===== src/rtl/ddc_cic_cicc_cfg_rx.sv =====
// CIC/CICC config-burst receiver: parses header, coefficients and tail into shadow
// registers, writes the inactive coefficient bank, commits atomically. Optional: DDC_CICC_CFG_RANGE_CHECK_EN.
module ddc_cic_cicc_cfg_rx #(
    parameter int CONFIG_WIDTH        = 32,
    parameter int CIC_CONFIG_DATA_NUM = 3,
    parameter int CICC_FILTER_ORDER   = 256,
    parameter int COEF_WIDTH          = 18,
    parameter int COEF_ADDR_WIDTH     = 9,
    parameter int CIC_MAX_SECS        = 6,
    parameter int CIC_MAX_DCEF        = 4096
) (
    input  logic                       CLK,
    input  logic                       nRST,
    input  logic                       isConfig,
    input  logic [CONFIG_WIDTH-1:0]    Data_Config_In,
    output logic                       isConfigACK,
    output logic                       isConfigDone,
    output logic [3:0]                 CIC_NUMSECS,
    output logic [15:0]                CIC_DCEF,
    output logic [5:0]                 CIC_SCALE,
    output logic [5:0]                 CICC_SCALVAL,
    output logic                       CICC_isCoefSym,
    output logic                       Coef_WE,
    output logic [COEF_ADDR_WIDTH-1:0] Coef_WADDR,
    output logic [COEF_WIDTH-1:0]      Coef_WDATA,
    output logic                       Coef_Bank_Sel,
    output logic                       Cfg_Updated,
    output logic                       Cfg_Error
);

    localparam int BURST_LEN = CIC_CONFIG_DATA_NUM + CICC_FILTER_ORDER + 3;
    localparam int IDXW      = $clog2(BURST_LEN + 1);

    localparam logic [IDXW-1:0] IDX_DCEF     = IDXW'(1);
    localparam logic [IDXW-1:0] IDX_SCALE    = IDXW'(2);
    localparam logic [IDXW-1:0] IDX_HDR_LAST = IDXW'(CIC_CONFIG_DATA_NUM - 1);
    localparam logic [IDXW-1:0] IDX_COEF0    = IDXW'(CIC_CONFIG_DATA_NUM);
    localparam logic [IDXW-1:0] IDX_COEF_END = IDXW'(CIC_CONFIG_DATA_NUM + CICC_FILTER_ORDER);
    localparam logic [IDXW-1:0] IDX_SCALVAL  = IDXW'(CIC_CONFIG_DATA_NUM + CICC_FILTER_ORDER + 1);
    localparam logic [IDXW-1:0] IDX_LAST     = IDXW'(BURST_LEN - 1);

    localparam logic [2:0] IDLE   = 3'd0;
    localparam logic [2:0] HDR    = 3'd1;
    localparam logic [2:0] COEF   = 3'd2;
    localparam logic [2:0] TAIL   = 3'd3;
    localparam logic [2:0] CHECK  = 3'd4;
    localparam logic [2:0] COMMIT = 3'd5;

    logic [2:0]      state;
    logic [IDXW-1:0] wordIdx;
    logic [IDXW-1:0] coefOff;

    logic [3:0]  shNumsecs;
    logic [15:0] shDcef;
    logic [5:0]  shScale;
    logic [5:0]  shScalval;
    logic        shSym;
    logic        shValid;

    assign coefOff = wordIdx - IDX_COEF0;

    // Only the low bits of each word carry meaning; upper bits are don't-care.
    logic unusedHighBits;
    assign unusedHighBits = ^Data_Config_In[CONFIG_WIDTH-1:COEF_WIDTH];

`ifdef DDC_CICC_CFG_RANGE_CHECK_EN
    localparam logic [3:0]  MAX_SECS  = 4'(CIC_MAX_SECS);
    localparam logic [15:0] MAX_DCEF  = 16'(CIC_MAX_DCEF);
    localparam logic [5:0]  MAX_SHIFT = 6'd47;

    logic cfgErr;

    always_comb begin
        shValid = 1'b1;
        if (shNumsecs == 4'd0 || shNumsecs > MAX_SECS) shValid = 1'b0;
        if (shDcef < 16'd2 || shDcef > MAX_DCEF)        shValid = 1'b0;
        if (shScale > MAX_SHIFT || shScalval > MAX_SHIFT) shValid = 1'b0;
    end

    assign Cfg_Error = cfgErr;
`else
    assign shValid   = 1'b1;
    assign Cfg_Error = 1'b0;
`endif

    always_ff @(posedge CLK or negedge nRST) begin
        if (!nRST) begin
            state          <= IDLE;
            wordIdx        <= '0;
            isConfigACK    <= 1'b0;
            isConfigDone   <= 1'b0;
            Cfg_Updated    <= 1'b0;
            Coef_WE        <= 1'b0;
            Coef_WADDR     <= '0;
            Coef_WDATA     <= '0;
            Coef_Bank_Sel  <= 1'b0;
            CIC_NUMSECS    <= 4'd1;
            CIC_DCEF       <= 16'd2;
            CIC_SCALE      <= 6'd0;
            CICC_SCALVAL   <= 6'd0;
            CICC_isCoefSym <= 1'b0;
            shNumsecs      <= 4'd1;
            shDcef         <= 16'd2;
            shScale        <= 6'd0;
            shScalval      <= 6'd0;
            shSym          <= 1'b0;
`ifdef DDC_CICC_CFG_RANGE_CHECK_EN
            cfgErr         <= 1'b0;
`endif
        end else begin
            Coef_WE      <= 1'b0;
            isConfigDone <= 1'b0;
            Cfg_Updated  <= 1'b0;
            if (wordIdx != IDX_LAST) wordIdx <= wordIdx + 1'b1;

            // A start pulse anywhere restarts the burst; an in-flight CHECK is dropped,
            // but a COMMIT already under way has published its results the edge before.
            if (isConfig) begin
                state       <= HDR;
                wordIdx     <= '0;
                isConfigACK <= 1'b1;
            end else begin
                case (state)
                    IDLE: ;
                    HDR: begin
                        if (wordIdx == '0)            shNumsecs <= Data_Config_In[3:0];
                        else if (wordIdx == IDX_DCEF)  shDcef    <= Data_Config_In[15:0];
                        else if (wordIdx == IDX_SCALE) shScale   <= Data_Config_In[5:0];
                        if (wordIdx == IDX_HDR_LAST) state <= COEF;
                    end
                    COEF: begin
                        Coef_WE    <= 1'b1;
                        Coef_WADDR <= COEF_ADDR_WIDTH'(coefOff);
                        Coef_WDATA <= Data_Config_In[COEF_WIDTH-1:0];
                        if (wordIdx == IDX_COEF_END) state <= TAIL;
                    end
                    TAIL: begin
                        if (wordIdx == IDX_SCALVAL) begin
                            shScalval <= Data_Config_In[5:0];
                        end else begin
                            shSym <= Data_Config_In[0];
                            state <= CHECK;
                        end
                    end
                    CHECK: begin
                        // Results register here so they are visible during COMMIT.
                        state        <= COMMIT;
                        isConfigDone <= 1'b1;
                        if (shValid) begin
                            CIC_NUMSECS    <= shNumsecs;
                            CIC_DCEF       <= shDcef;
                            CIC_SCALE      <= shScale;
                            CICC_SCALVAL   <= shScalval;
                            CICC_isCoefSym <= shSym;
                            Coef_Bank_Sel  <= ~Coef_Bank_Sel;
                            Cfg_Updated    <= 1'b1;
                        end
`ifdef DDC_CICC_CFG_RANGE_CHECK_EN
                        cfgErr <= ~shValid;
`endif
                    end
                    COMMIT: begin
                        state       <= IDLE;
                        isConfigACK <= 1'b0;
                    end
                    default: state <= IDLE;
                endcase
            end
        end
    end

endmodule


===== config.mk =====
export PLATFORM = ihp-sg13g2
export DESIGN_NAME = ddc_cic_cicc_cfg_rx
export DESIGN_NICKNAME = d
export VERILOG_FILES = /design/src/rtl/ddc_cic_cicc_cfg_rx.sv
export SDC_FILE = /design/constraint.sdc
export NUM_CORES = 1
export LEC_CHECK = 0
export BUFFER_PORTS_ARGS = -buffer_cell sg13g2_buf_2
export CAP_MARGIN = 40
export CORE_ASPECT_RATIO = 2
export CORE_MARGIN = 18
export CORE_UTILIZATION = 35
export CTS_BUF_LIST = sg13g2_buf_4 sg13g2_buf_8
export DETAILED_ROUTE_END_ITERATION = 8
export PLACE_DENSITY = 0.62
export SKIP_CTS_REPAIR_TIMING = 1
export SLEW_MARGIN = 20
export SYNTH_ARGS = -nofsm -noshare
export SYNTH_HDL_FRONTEND = slang
export SYNTH_SLANG_ARGS = --single-unit

===== constraint.sdc =====
create_clock -name CLK -period 1.14 [get_ports CLK]
set_input_delay 0.057 -clock CLK [delete_from_list [all_inputs] [get_ports CLK]]
set_output_delay 0.057 -clock CLK [all_outputs]
set_load 0.005 [all_outputs]

==> flow_summary_export.csv, run 1 <==
group,metric,value,unit
run_status,status,"finished, violations left",
run_status,violations,"fanout limit, setup timing",
floorplan,die_w,143.1,microns
sta,skew,0.005304,ns
synth,yosysWarnings,1,
routing,vias,2880,
synth,syn-num-nets,352,
clock_network,cts_sinks,109,
sta,drv_fanout,1,
min_path,min-delay-path-class,"in -> reg",
worst_setup_path,endpoint_kind,"flip-flop",
power_and_ir_drop,p_comb_share,11.5,%
synth,avgSynthCellArea,25.34,sq um
floorplan,taps,0,
floorplan,core,0.02256,sq mm
worst_setup_path,critPathSlowestCell,"or4_1",
worst_setup_path,path_buf_inv,3,
synth,synth-xor-area-share,2.349,%
worst_setup_path,cp.required,1.25,ns
floorplan,ios,101,
sta,worst_slack,-0.01647,ns
floorplan,die_area,0.03582,sq mm
power_and_ir_drop,swShare,16.64,%
synth,muxShareOfSynthArea,19.20,%
synth,synthCells,317,
sta,worst_pin_slew,0.2270,ns
sta,drv_slew,0,
synth,yosys.cell_types.count,27,
clock_network,clk_root_buffer_cell,"buf_8",
synth,synth_comb_area_leader,"multiplexers",
global_route,grt_pass1_wl,22.18,mm
synth,synth_top_area_share,66.46,%
routing,via_per_inst,5.842,
job,maxCapViolations,0,
sta,hold_slack,0.02913,ns
global_route,grt_pass1_vias,3147,
routing,drt-total-wl,14.83,mm
synth,ys_ff_latch,109,
finish,final_nets,515,
power_and_ir_drop,pwr-share-clk,20.6,%
clock_network,clkLatencyLatePin,0.23,ns
routing,avgRoutedWirePerCell,30.08,microns
global_route,grt_util_all_layers,5.738,%
global_route,grt_max_degree,17,
synth,yosysTopAreaCell,"dfrbpq_1",
synth,ys_seq_area_share,66.46,%
worst_setup_path,crit_top_cell,"or4_1",
routing,drtAntennaViolNets,0,
clock_network,htree_levels,4,
sta,period_needed,1.156,ns
worst_setup_path,worstSetupStartpointType,"flip-flop",
global_route,antenna_found_initial,0,
worst_setup_path,path_cells,"or4_1, buf_2, or4_1, buf_4, buf_8, mux2_1",
power_and_ir_drop,total_power,0.009934,W
worst_setup_path,critical_path_class,"reg -> reg",
routing,drt_pass1_iterations,4,
worst_setup_path,cp.arrival,1.27,ns
worst_setup_path,crit_fanout,7,
floorplan,die_height,250.3,microns
power_and_ir_drop,powerDensity,1003,mW/mm^2
power_and_ir_drop,p_int,0.008280,W
sta,slew_headroom,90.95,%
sta,max_freq,0.8647,GHz
sta,finalHoldViolCount,0,
place,port_buffers,85,
sta,rsz0062_at_grt,"true",
power_and_ir_drop,p_sw,0.001653,W
sta,setup_viol,7,
synth,yosys-top-cells-area,"dfrbpq_1 (66%), mux2_1 (19%), nand2_1 (1.4%), xnor2_1 (1.3%), buf_1 (1.2%)",
clock_network,clkTransAtPathRegs,0.03,ns
floorplan,initial_utilization,35.62,%
synth,synth_compound_area_share,2.167,%
clock_network,clockBufferDepth,2,
worst_setup_path,critPathMaxStageDelay,0.26,ns
global_route,grt-ovfl-total,0,
finish,antennaDiodeCount,0,
routing,drt_iter0_markers,130,
worst_setup_path,worst_path_dominant_cell_family,"simple AND/OR/NAND/NOR gates",
synth,synth_flop_cell,"dfrbpq_1",
power_and_ir_drop,power_leakage,855.9,nW
power_and_ir_drop,power.share.sequential,67.9,%
routing,drc_errors,0,
power_and_ir_drop,ir_drop,0.009427,V
synth,synth_most_common_cell,"dfrbpq_1",
synth,yosys.area_share.simple,7.272,%
finish,area_growth,23.31,%
synth,synth_common_cells,"dfrbpq_1 (109), mux2_1 (85), nand2_1 (15)",
place,place_hpwl,11.79,mm
sta,period_share,101.4,%
place,place_congestion,0.4756,
finish,drive_gt1_share,28.40,%
floorplan,rows,56,
finish,fin_util,43.92,%
clock_network,cts-buffers-inserted,17,
clock_network,cts_tree,"done",
synth,syn-cell-area,0.008034,sq mm
## layout by cell type, fill, tap and decap left out, types with 3 or more instances in the layout
cell type	netlist	layout
dfrbpq_1	109	108
buf_2	0	102
mux2_1	85	85
buf_1	13	44
inv_1	11	26
buf_8	0	20
nand2_1	15	15
nor2_1	12	11
o21ai_1	10	10
buf_4	3	8
xnor2_1	7	7
nand3_1	6	6
xor2_1	6	6
nand4_1	5	5
nor2_2	3	4
and2_1	4	4
a21oi_1	4	4
or4_1	3	3
nor4_2	0	3
nor2b_1	3	3
dlygate4sd3_1	0	3
## registers in the layout, indices dropped and copies added, names as in the netlist, 3 cells and up
name	cells
shScale	6
shScalval	6
CIC_SCALE	6
CIC_NUMSECS	4
shDcef	16
shNumsecs	4
Coef_WDATA	18
state	3
Coef_WADDR	9
wordIdx	9
CICC_SCALVAL	6
CIC_DCEF	16
## metrics by stage
| stage | setup TNS [ns] | cells | cell area (sq um) | setup WS [ns] |
|---|---|---|---|---|
| after CTS | -0.1023 | 487 | 9769 | -0.01806 |
| after detailed placement | -0.05361 | 455 | 9286 | -0.01114 |
| after floorplan | -0.1019 | 317 | 8047 | -0.01698 |
| after global routing | -1.053 | 493 | 9907 | -0.06416 |
| final | -0.08282 | 493 | 9907 | -0.01647 |
| after global placement | 0 | 455 | 9286 | 0.005143 |
## power groups by stage
stage          registers, W  logic [W]  clock network [W]
2_1_floorplan       0.00672   0.000550                  0
3_3_place_gp        0.00678    0.00113                  0
3_5_place_dp        0.00681    0.00115                  0
4_1_cts             0.00676    0.00116            0.00209
5_1_grt             0.00683    0.00126            0.00222
6_report            0.00674    0.00114            0.00205
## cells by family after synthesis
| kind of cell | after synthesis |
|---|---|
| AO/OA/AOI/OAI | 18 |
| XOR/XNOR | 13 |
| buffers and inverters | 27 |
| flip-flops | 109 |
| multiplexers | 85 |
| other | 1 |
| AND/OR/NAND/NOR | 64 |
## metal layers
layer	GRT usage, %	wire, microns
Metal3	8.248	6009
Metal4	0.01269	94
Metal5	0	0
Metal2	15.39	8723
## layout make-up
type	instances	area, sq um
sequential	109	5342
fill	1322	12650
clock inverter	15	81.65
clock buffer	17	401.0
tie	1	7.258
inverter	11	59.88
multi-input combinational	180	2535
timing repair buffer	160	1481
## worst paths after layout
| kind | depth (start not counted) | slack [ns] | start | to |
|---|---|---|---|---|
| setup / recovery | 6 | -0.02 | wordIdx[5] | shDcef[11] |
| hold / removal | 2 | 0.03 | Data_Config_In[7] | Coef_WDATA[7] |
| setup reg to reg | 6 | -0.02 | wordIdx[5] | shDcef[11] |
| hold reg to reg | 1 | 0.28 | Coef_Bank_Sel | Coef_Bank_Sel |
| max in group asynchronous | 3 | 0.59 | nRST | Coef_WDATA[15] |
| min in group asynchronous | 2 | 0.22 | nRST | shScale[2] |
No activity file was read; power rests on OpenSTA's default activity.
==> run 2, diff against run 1 <==
--- a/config.mk
+++ b/config.mk
@@ -12,7 +12,7 @@
 export CORE_UTILIZATION = 35
 export CTS_BUF_LIST = sg13g2_buf_4 sg13g2_buf_8
 export DETAILED_ROUTE_END_ITERATION = 8
-export PLACE_DENSITY = 0.62
+export PLACE_DENSITY = 0.59
 export SKIP_CTS_REPAIR_TIMING = 1
 export SLEW_MARGIN = 20
 export SYNTH_ARGS = -nofsm -noshare
==> constraint.sdc (replaced) <==
create_clock -name CLK -period 1.2 [get_ports CLK]
set_input_delay 0.06 -clock CLK [delete_from_list [all_inputs] [get_ports CLK]]
set_output_delay 0.06 -clock CLK [all_outputs]
set_load 0.005 [all_outputs]
==> flow_summary_export.csv, run 2 (synthesis results as in run 1) <==
group,metric,value,unit
run_status,status,"finished, violations left",
run_status,violations,"fanout limit",
sta,skew,0.005513,ns
worst_setup_path,worst_path_dominant_cell_family,"simple AND/OR/NAND/NOR gates",
finish,layout_common_cells,"dfrbpq_1 (109), buf_2 (94), mux2_1 (85), buf_1 (45), buf_8 (20)",
routing,avgRoutedWirePerCell,30.83,microns
worst_setup_path,cp.required,1.31,ns
worst_setup_path,worstSetupStartpointType,"flip-flop",
clock_network,cts_sinks,109,
place,place_hpwl,11.52,mm
finish,layout_commonest_cell,"dfrbpq_1",
routing,drc_errors,0,
global_route,grt-ovfl-total,0,
clock_network,cts-buffers-inserted,17,
sta,setup-tns-final,0,ns
power_and_ir_drop,swShare,16.22,%
floorplan,initial_utilization,35.62,%
finish,regMostFlops,"Coef_WDATA",
power_and_ir_drop,p_sw,0.001517,W
finish,antennaDiodeCount,0,
sta,max_freq,0.8779,GHz
finish,largest_registers,"Coef_WDATA x18, CIC_DCEF x16, shDcef x16",
place,place_congestion,0.4918,
power_and_ir_drop,p_int,0.007836,W
global_route,grt_pass1_vias,3131,
routing,wl_metal3,6.223,mm
global_route,grt_util_all_layers,5.846,%
worst_setup_path,path_cells,"or4_1, buf_1, nor4_1, buf_2, mux2_1",
worst_setup_path,critical_path_class,"reg -> reg",
finish,nFillCells,1346,
place,port_buffers,85,
routing,drt-metal2-wl,8.278,mm
floorplan,rows,56,
floorplan,die_w,143.1,microns
routing,drt_iter0_markers,98,
power_and_ir_drop,pwr-share-clk,20.0,%
routing,wl_metal4,173,microns
place,placedInstanceArea,0.009233,sq mm
power_and_ir_drop,powerDensity,956.3,mW/mm^2
power_and_ir_drop,ir_drop,0.009356,V
job,maxCapViolations,0,
global_route,grt_pass1_wl,22.31,mm
routing,drt_pass1_iterations,4,
routing,drt-total-wl,14.68,mm
power_and_ir_drop,power_leakage,855.0,nW
global_route,antenna_found_initial,0,
finish,drive_gt1_share,26.89,%
worst_setup_path,critPathMaxStageDelay,0.26,ns
worst_setup_path,crit_fanout,4,
worst_setup_path,endpoint_kind,"flip-flop",
clock_network,clockBufferDepth,2,
min_path,min-delay-path-class,"in -> reg",
finish,largest_reg_flops,18,
floorplan,core,0.02256,sq mm
finish,area_growth,21.75,%
clock_network,cts_tree,"done",
routing,vias,2805,
floorplan,ios,101,
floorplan,die_height,250.3,microns
sta,finalHoldViolCount,0,
sta,worst_pin_slew,0.2435,ns
routing,via_per_inst,5.893,
routing,drtAntennaViolNets,0,
floorplan,taps,0,
clock_network,clkTransAtPathRegs,0.03,ns
sta,drv_slew,0,
worst_setup_path,critPathSlowestCell,"or4_1",
sta,slew_headroom,90.29,%
sta,setup_viol,0,
finish,fin_area,0.009781,sq mm
sta,period_share,94.93,%
power_and_ir_drop,power.share.sequential,68.4,%
clock_network,clk_root_buffer_cell,"buf_8",
clock_network,clkLatencyLatePin,0.23,ns
floorplan,die_area,0.03582,sq mm
sta,drv_fanout,1,
finish,final_nets,510,
worst_setup_path,path_buf_inv,2,
global_route,grt_max_degree,17,
sta,period_needed,1.139,ns
clock_network,htree_levels,4,
routing,top_layer,"Metal4",
worst_setup_path,cp.arrival,1.25,ns
power_and_ir_drop,p_comb_share,11.6,%
## run 2: path summary, 6_finish.rpt
path                            slack, ns  cells after the start               start        endpoint
worst max-delay path                 0.06                      5          wordIdx[7]    shNumsecs[0]
worst min-delay path                 0.03                      2  Data_Config_In[16]  Coef_WDATA[16]
worst max register to register       0.06                      5          wordIdx[7]    shNumsecs[0]
worst min register to register       0.28                      1       Coef_Bank_Sel   Coef_Bank_Sel
max in group asynchronous            0.56                      4                nRST   Coef_WADDR[3]
min in group asynchronous            0.07                      1                nRST   Coef_WDATA[4]
## run 2: through the flow
step	total power (W)	util [%]	setup WS (ns)	cells	hold slack, ns
floorplan	0.006901	-	0.01736	317	0.1570
global placement	0.007520	40.90	0.02310	448	0.2487
detailed placement	0.007554	40.93	-0.01192	449	0.2542
CTS	0.009451	42.78	-0.01956	469	-0.0007696
global route	0.009749	43.36	-0.004938	476	0.0001397
finish	0.009354	43.36	0.06090	476	0.02658
## run 2: power by group through the flow
stage	combinational (W)	clock (W)	sequential (W)
detailed placement	0.00109	0	0.00647
finish	0.00108	0.00187	0.00640
CTS	0.00110	0.00193	0.00642
global route	0.00121	0.00206	0.00648
global placement	0.00107	0	0.00645
floorplan	0.000521	0	0.00638
## run 2: area by class of cell
class | count | area (sq um) | share of cell area [%]
Sequential cell | 109 | 5340 | 54.59
Timing Repair Buffer | 155 | 1448 | 14.80
Clock inverter | 3 | 16.33 | 0.1669
Tie cell | 1 | 7.258 | 0.07420
Multi-Input combinational cell | 180 | 2509 | 25.65
Clock buffer | 17 | 401.0 | 4.099
Inverter | 11 | 59.88 | 0.6121
## run 2: metal layers
metal	global-route usage, %	vias to the layer above
Metal2	15.32	1261
Metal3	8.621	30
Metal4	0.1015	0
Metal5	0	-
Metal1	-	1514
==> run 3, diff against run 2 <==
--- a/config.mk
+++ b/config.mk
@@ -12,7 +12,7 @@
 export CORE_UTILIZATION = 35
 export CTS_BUF_LIST = sg13g2_buf_4 sg13g2_buf_8
 export DETAILED_ROUTE_END_ITERATION = 8
-export PLACE_DENSITY = 0.59
+export PLACE_DENSITY = 0.66
 export SKIP_CTS_REPAIR_TIMING = 1
 export SLEW_MARGIN = 20
 export SYNTH_ARGS = -nofsm -noshare
==> flow_summary_export.csv, run 3 (synthesis results as in run 1) <==
group,metric,value,unit
finish,layout_common_cells,"dfrbpq_1 (107), buf_2 (99), mux2_1 (85), buf_1 (46), buf_8 (19)",
clock_network,clkLatencyLatePin,0.23,ns
worst_setup_path,cp.required,1.31,ns
power_and_ir_drop,ir_drop,0.008266,V
floorplan,die_w,143.1,microns
finish,largest_reg_flops,18,
routing,wl_metal4,229,microns
worst_setup_path,critical_path_class,"reg -> reg",
global_route,grt-ovfl-total,0,
sta,drv_fanout,1,
place,place_hpwl,11.76,mm
finish,antennaDiodeCount,0,
routing,vias,2861,
finish,area_growth,22.31,%
clock_network,cts_tree,"done",
worst_setup_path,worstSetupStartpointType,"flip-flop",
global_route,antenna_found_initial,0,
sta,max_freq,0.8564,GHz
sta,finalHoldViolCount,0,
power_and_ir_drop,power_leakage,859.1,nW
global_route,grt_pass1_wl,22.35,mm
global_route,grt_max_degree,17,
place,place_congestion,0.4899,
floorplan,initial_utilization,35.62,%
run_status,violations,"fanout limit",
finish,regMostFlops,"Coef_WDATA",
global_route,grt_pass1_vias,3089,
finish,layout_commonest_cell,"dfrbpq_1",
floorplan,ios,101,
worst_setup_path,endpoint_kind,"flip-flop",
floorplan,taps,0,
routing,drtAntennaViolNets,0,
sta,hold_slack,0.03038,ns
routing,drt_pass1_iterations,4,
routing,via_per_inst,5.960,
sta,period_share,97.30,%
sta,setup-tns-final,0,ns
sta,setup_viol,0,
finish,fin_area,0.009827,sq mm
worst_setup_path,cp.arrival,1.28,ns
floorplan,die_height,250.3,microns
worst_setup_path,crit_fanout,8,
floorplan,rows,56,
sta,worst_pin_slew,0.2834,ns
sta,drv_slew,0,
routing,drt_iter0_markers,140,
sta,period_needed,1.168,ns
routing,top_layer,"Metal4",
sta,rsz0062_at_grt,"true",
finish,largest_registers,"Coef_WDATA x18, CIC_DCEF x16, shDcef x16",
run_status,status,"finished, violations left",
place,port_buffers,85,
routing,drt-metal2-wl,8.340,mm
routing,avgRoutedWirePerCell,30.86,microns
routing,drc_errors,0,
place,placedInstanceArea,0.009270,sq mm
finish,final_nets,514,
clock_network,htree_levels,4,
global_route,grt_util_all_layers,5.868,%
clock_network,clkTransAtPathRegs,0.03,ns
routing,drt-total-wl,14.81,mm
floorplan,die_area,0.03582,sq mm
clock_network,clk_root_buffer_cell,"buf_8",
power_and_ir_drop,powerDensity,954.2,mW/mm^2
job,maxCapViolations,0,
finish,drive_gt1_share,28.13,%
clock_network,cts-buffers-inserted,17,
floorplan,core,0.02256,sq mm
routing,wl_metal3,6.243,mm
min_path,min-delay-path-class,"in -> reg",
finish,nFillCells,1324,
sta,slew_headroom,88.70,%
sta,skew,0.003712,ns
clock_network,cts_sinks,109,
power_and_ir_drop,total_power,0.009377,W
clock_network,clockBufferDepth,2,
run 3: changes by cell type in the layout (fill, tap and decap cells not counted):
cell	change
and4_1	+1
buf_8	-1
buf_16	+1
dfrbpq_1	-2
buf_2	+5
dfrbpq_2	+2
dlygate4sd3_1	-2
and4_2	-1
or4_1	-1
or4_2	+1
buf_1	+1
run 3: final timing paths:
| check | cells after the start | start | slack, ns | end |
|---|---|---|---|---|
| worst max-delay path | 4 | wordIdx[4] | 0.03 | shDcef[4] |
| max in group asynchronous | 3 | nRST | 0.64 | CIC_DCEF[13] |
| min in group asynchronous | 2 | nRST | 0.22 | shNumsecs[3] |
| worst min register to register | 2 | Coef_WDATA[1] | 0.29 | Coef_WDATA[1] |
| worst max register to register | 4 | wordIdx[4] | 0.03 | shDcef[4] |
| worst min-delay path | 2 | Data_Config_In[11] | 0.03 | shDcef[11] |
run 3: cell type report:
cell class / instances / area, sq um / area share, %
clock buffers: 17 / 401.0 / 4.080
repair buffers: 159 / 1490 / 15.16
tie cells: 1 / 7.258 / 0.07386
clock inverters: 3 / 16.33 / 0.1662
flip-flops and latches: 109 / 5343 / 54.38
multi-input cells: 180 / 2509 / 25.54
inverters: 11 / 59.88 / 0.6093
run 3: power by group:
group	switching, W	internal (W)
sequential	0.000297	0.00611
combinational	0.000397	0.000690
clock	0.000843	0.00104
run 3: layer usage:
metal   global-route usage (%)  vias to the layer above
Metal3                   8.449                       49
Metal5                       0                        -
Metal1                       -                     1520
Metal2                   15.55                     1292
Metal4                  0.1904                        0
run 3: metrics by stage:
step / instances / util, % / setup WS, ns
final: 480 / 43.57 / 0.03234
after global routing: 480 / 43.57 / -0.01711
after CTS: 473 / 42.95 / -0.008060
after detailed placement: 453 / 41.10 / -0.001359
after global placement: 453 / 41.10 / 0.03336
after floorplan: 317 / - / 0.01736
run 3: critical path, cell delays in order (launching register included):
cell,delay (ns)
dfrbpq_2,0.18
or4_1,0.26
or4_2,0.34
buf_16,0.12
mux2_1,0.13
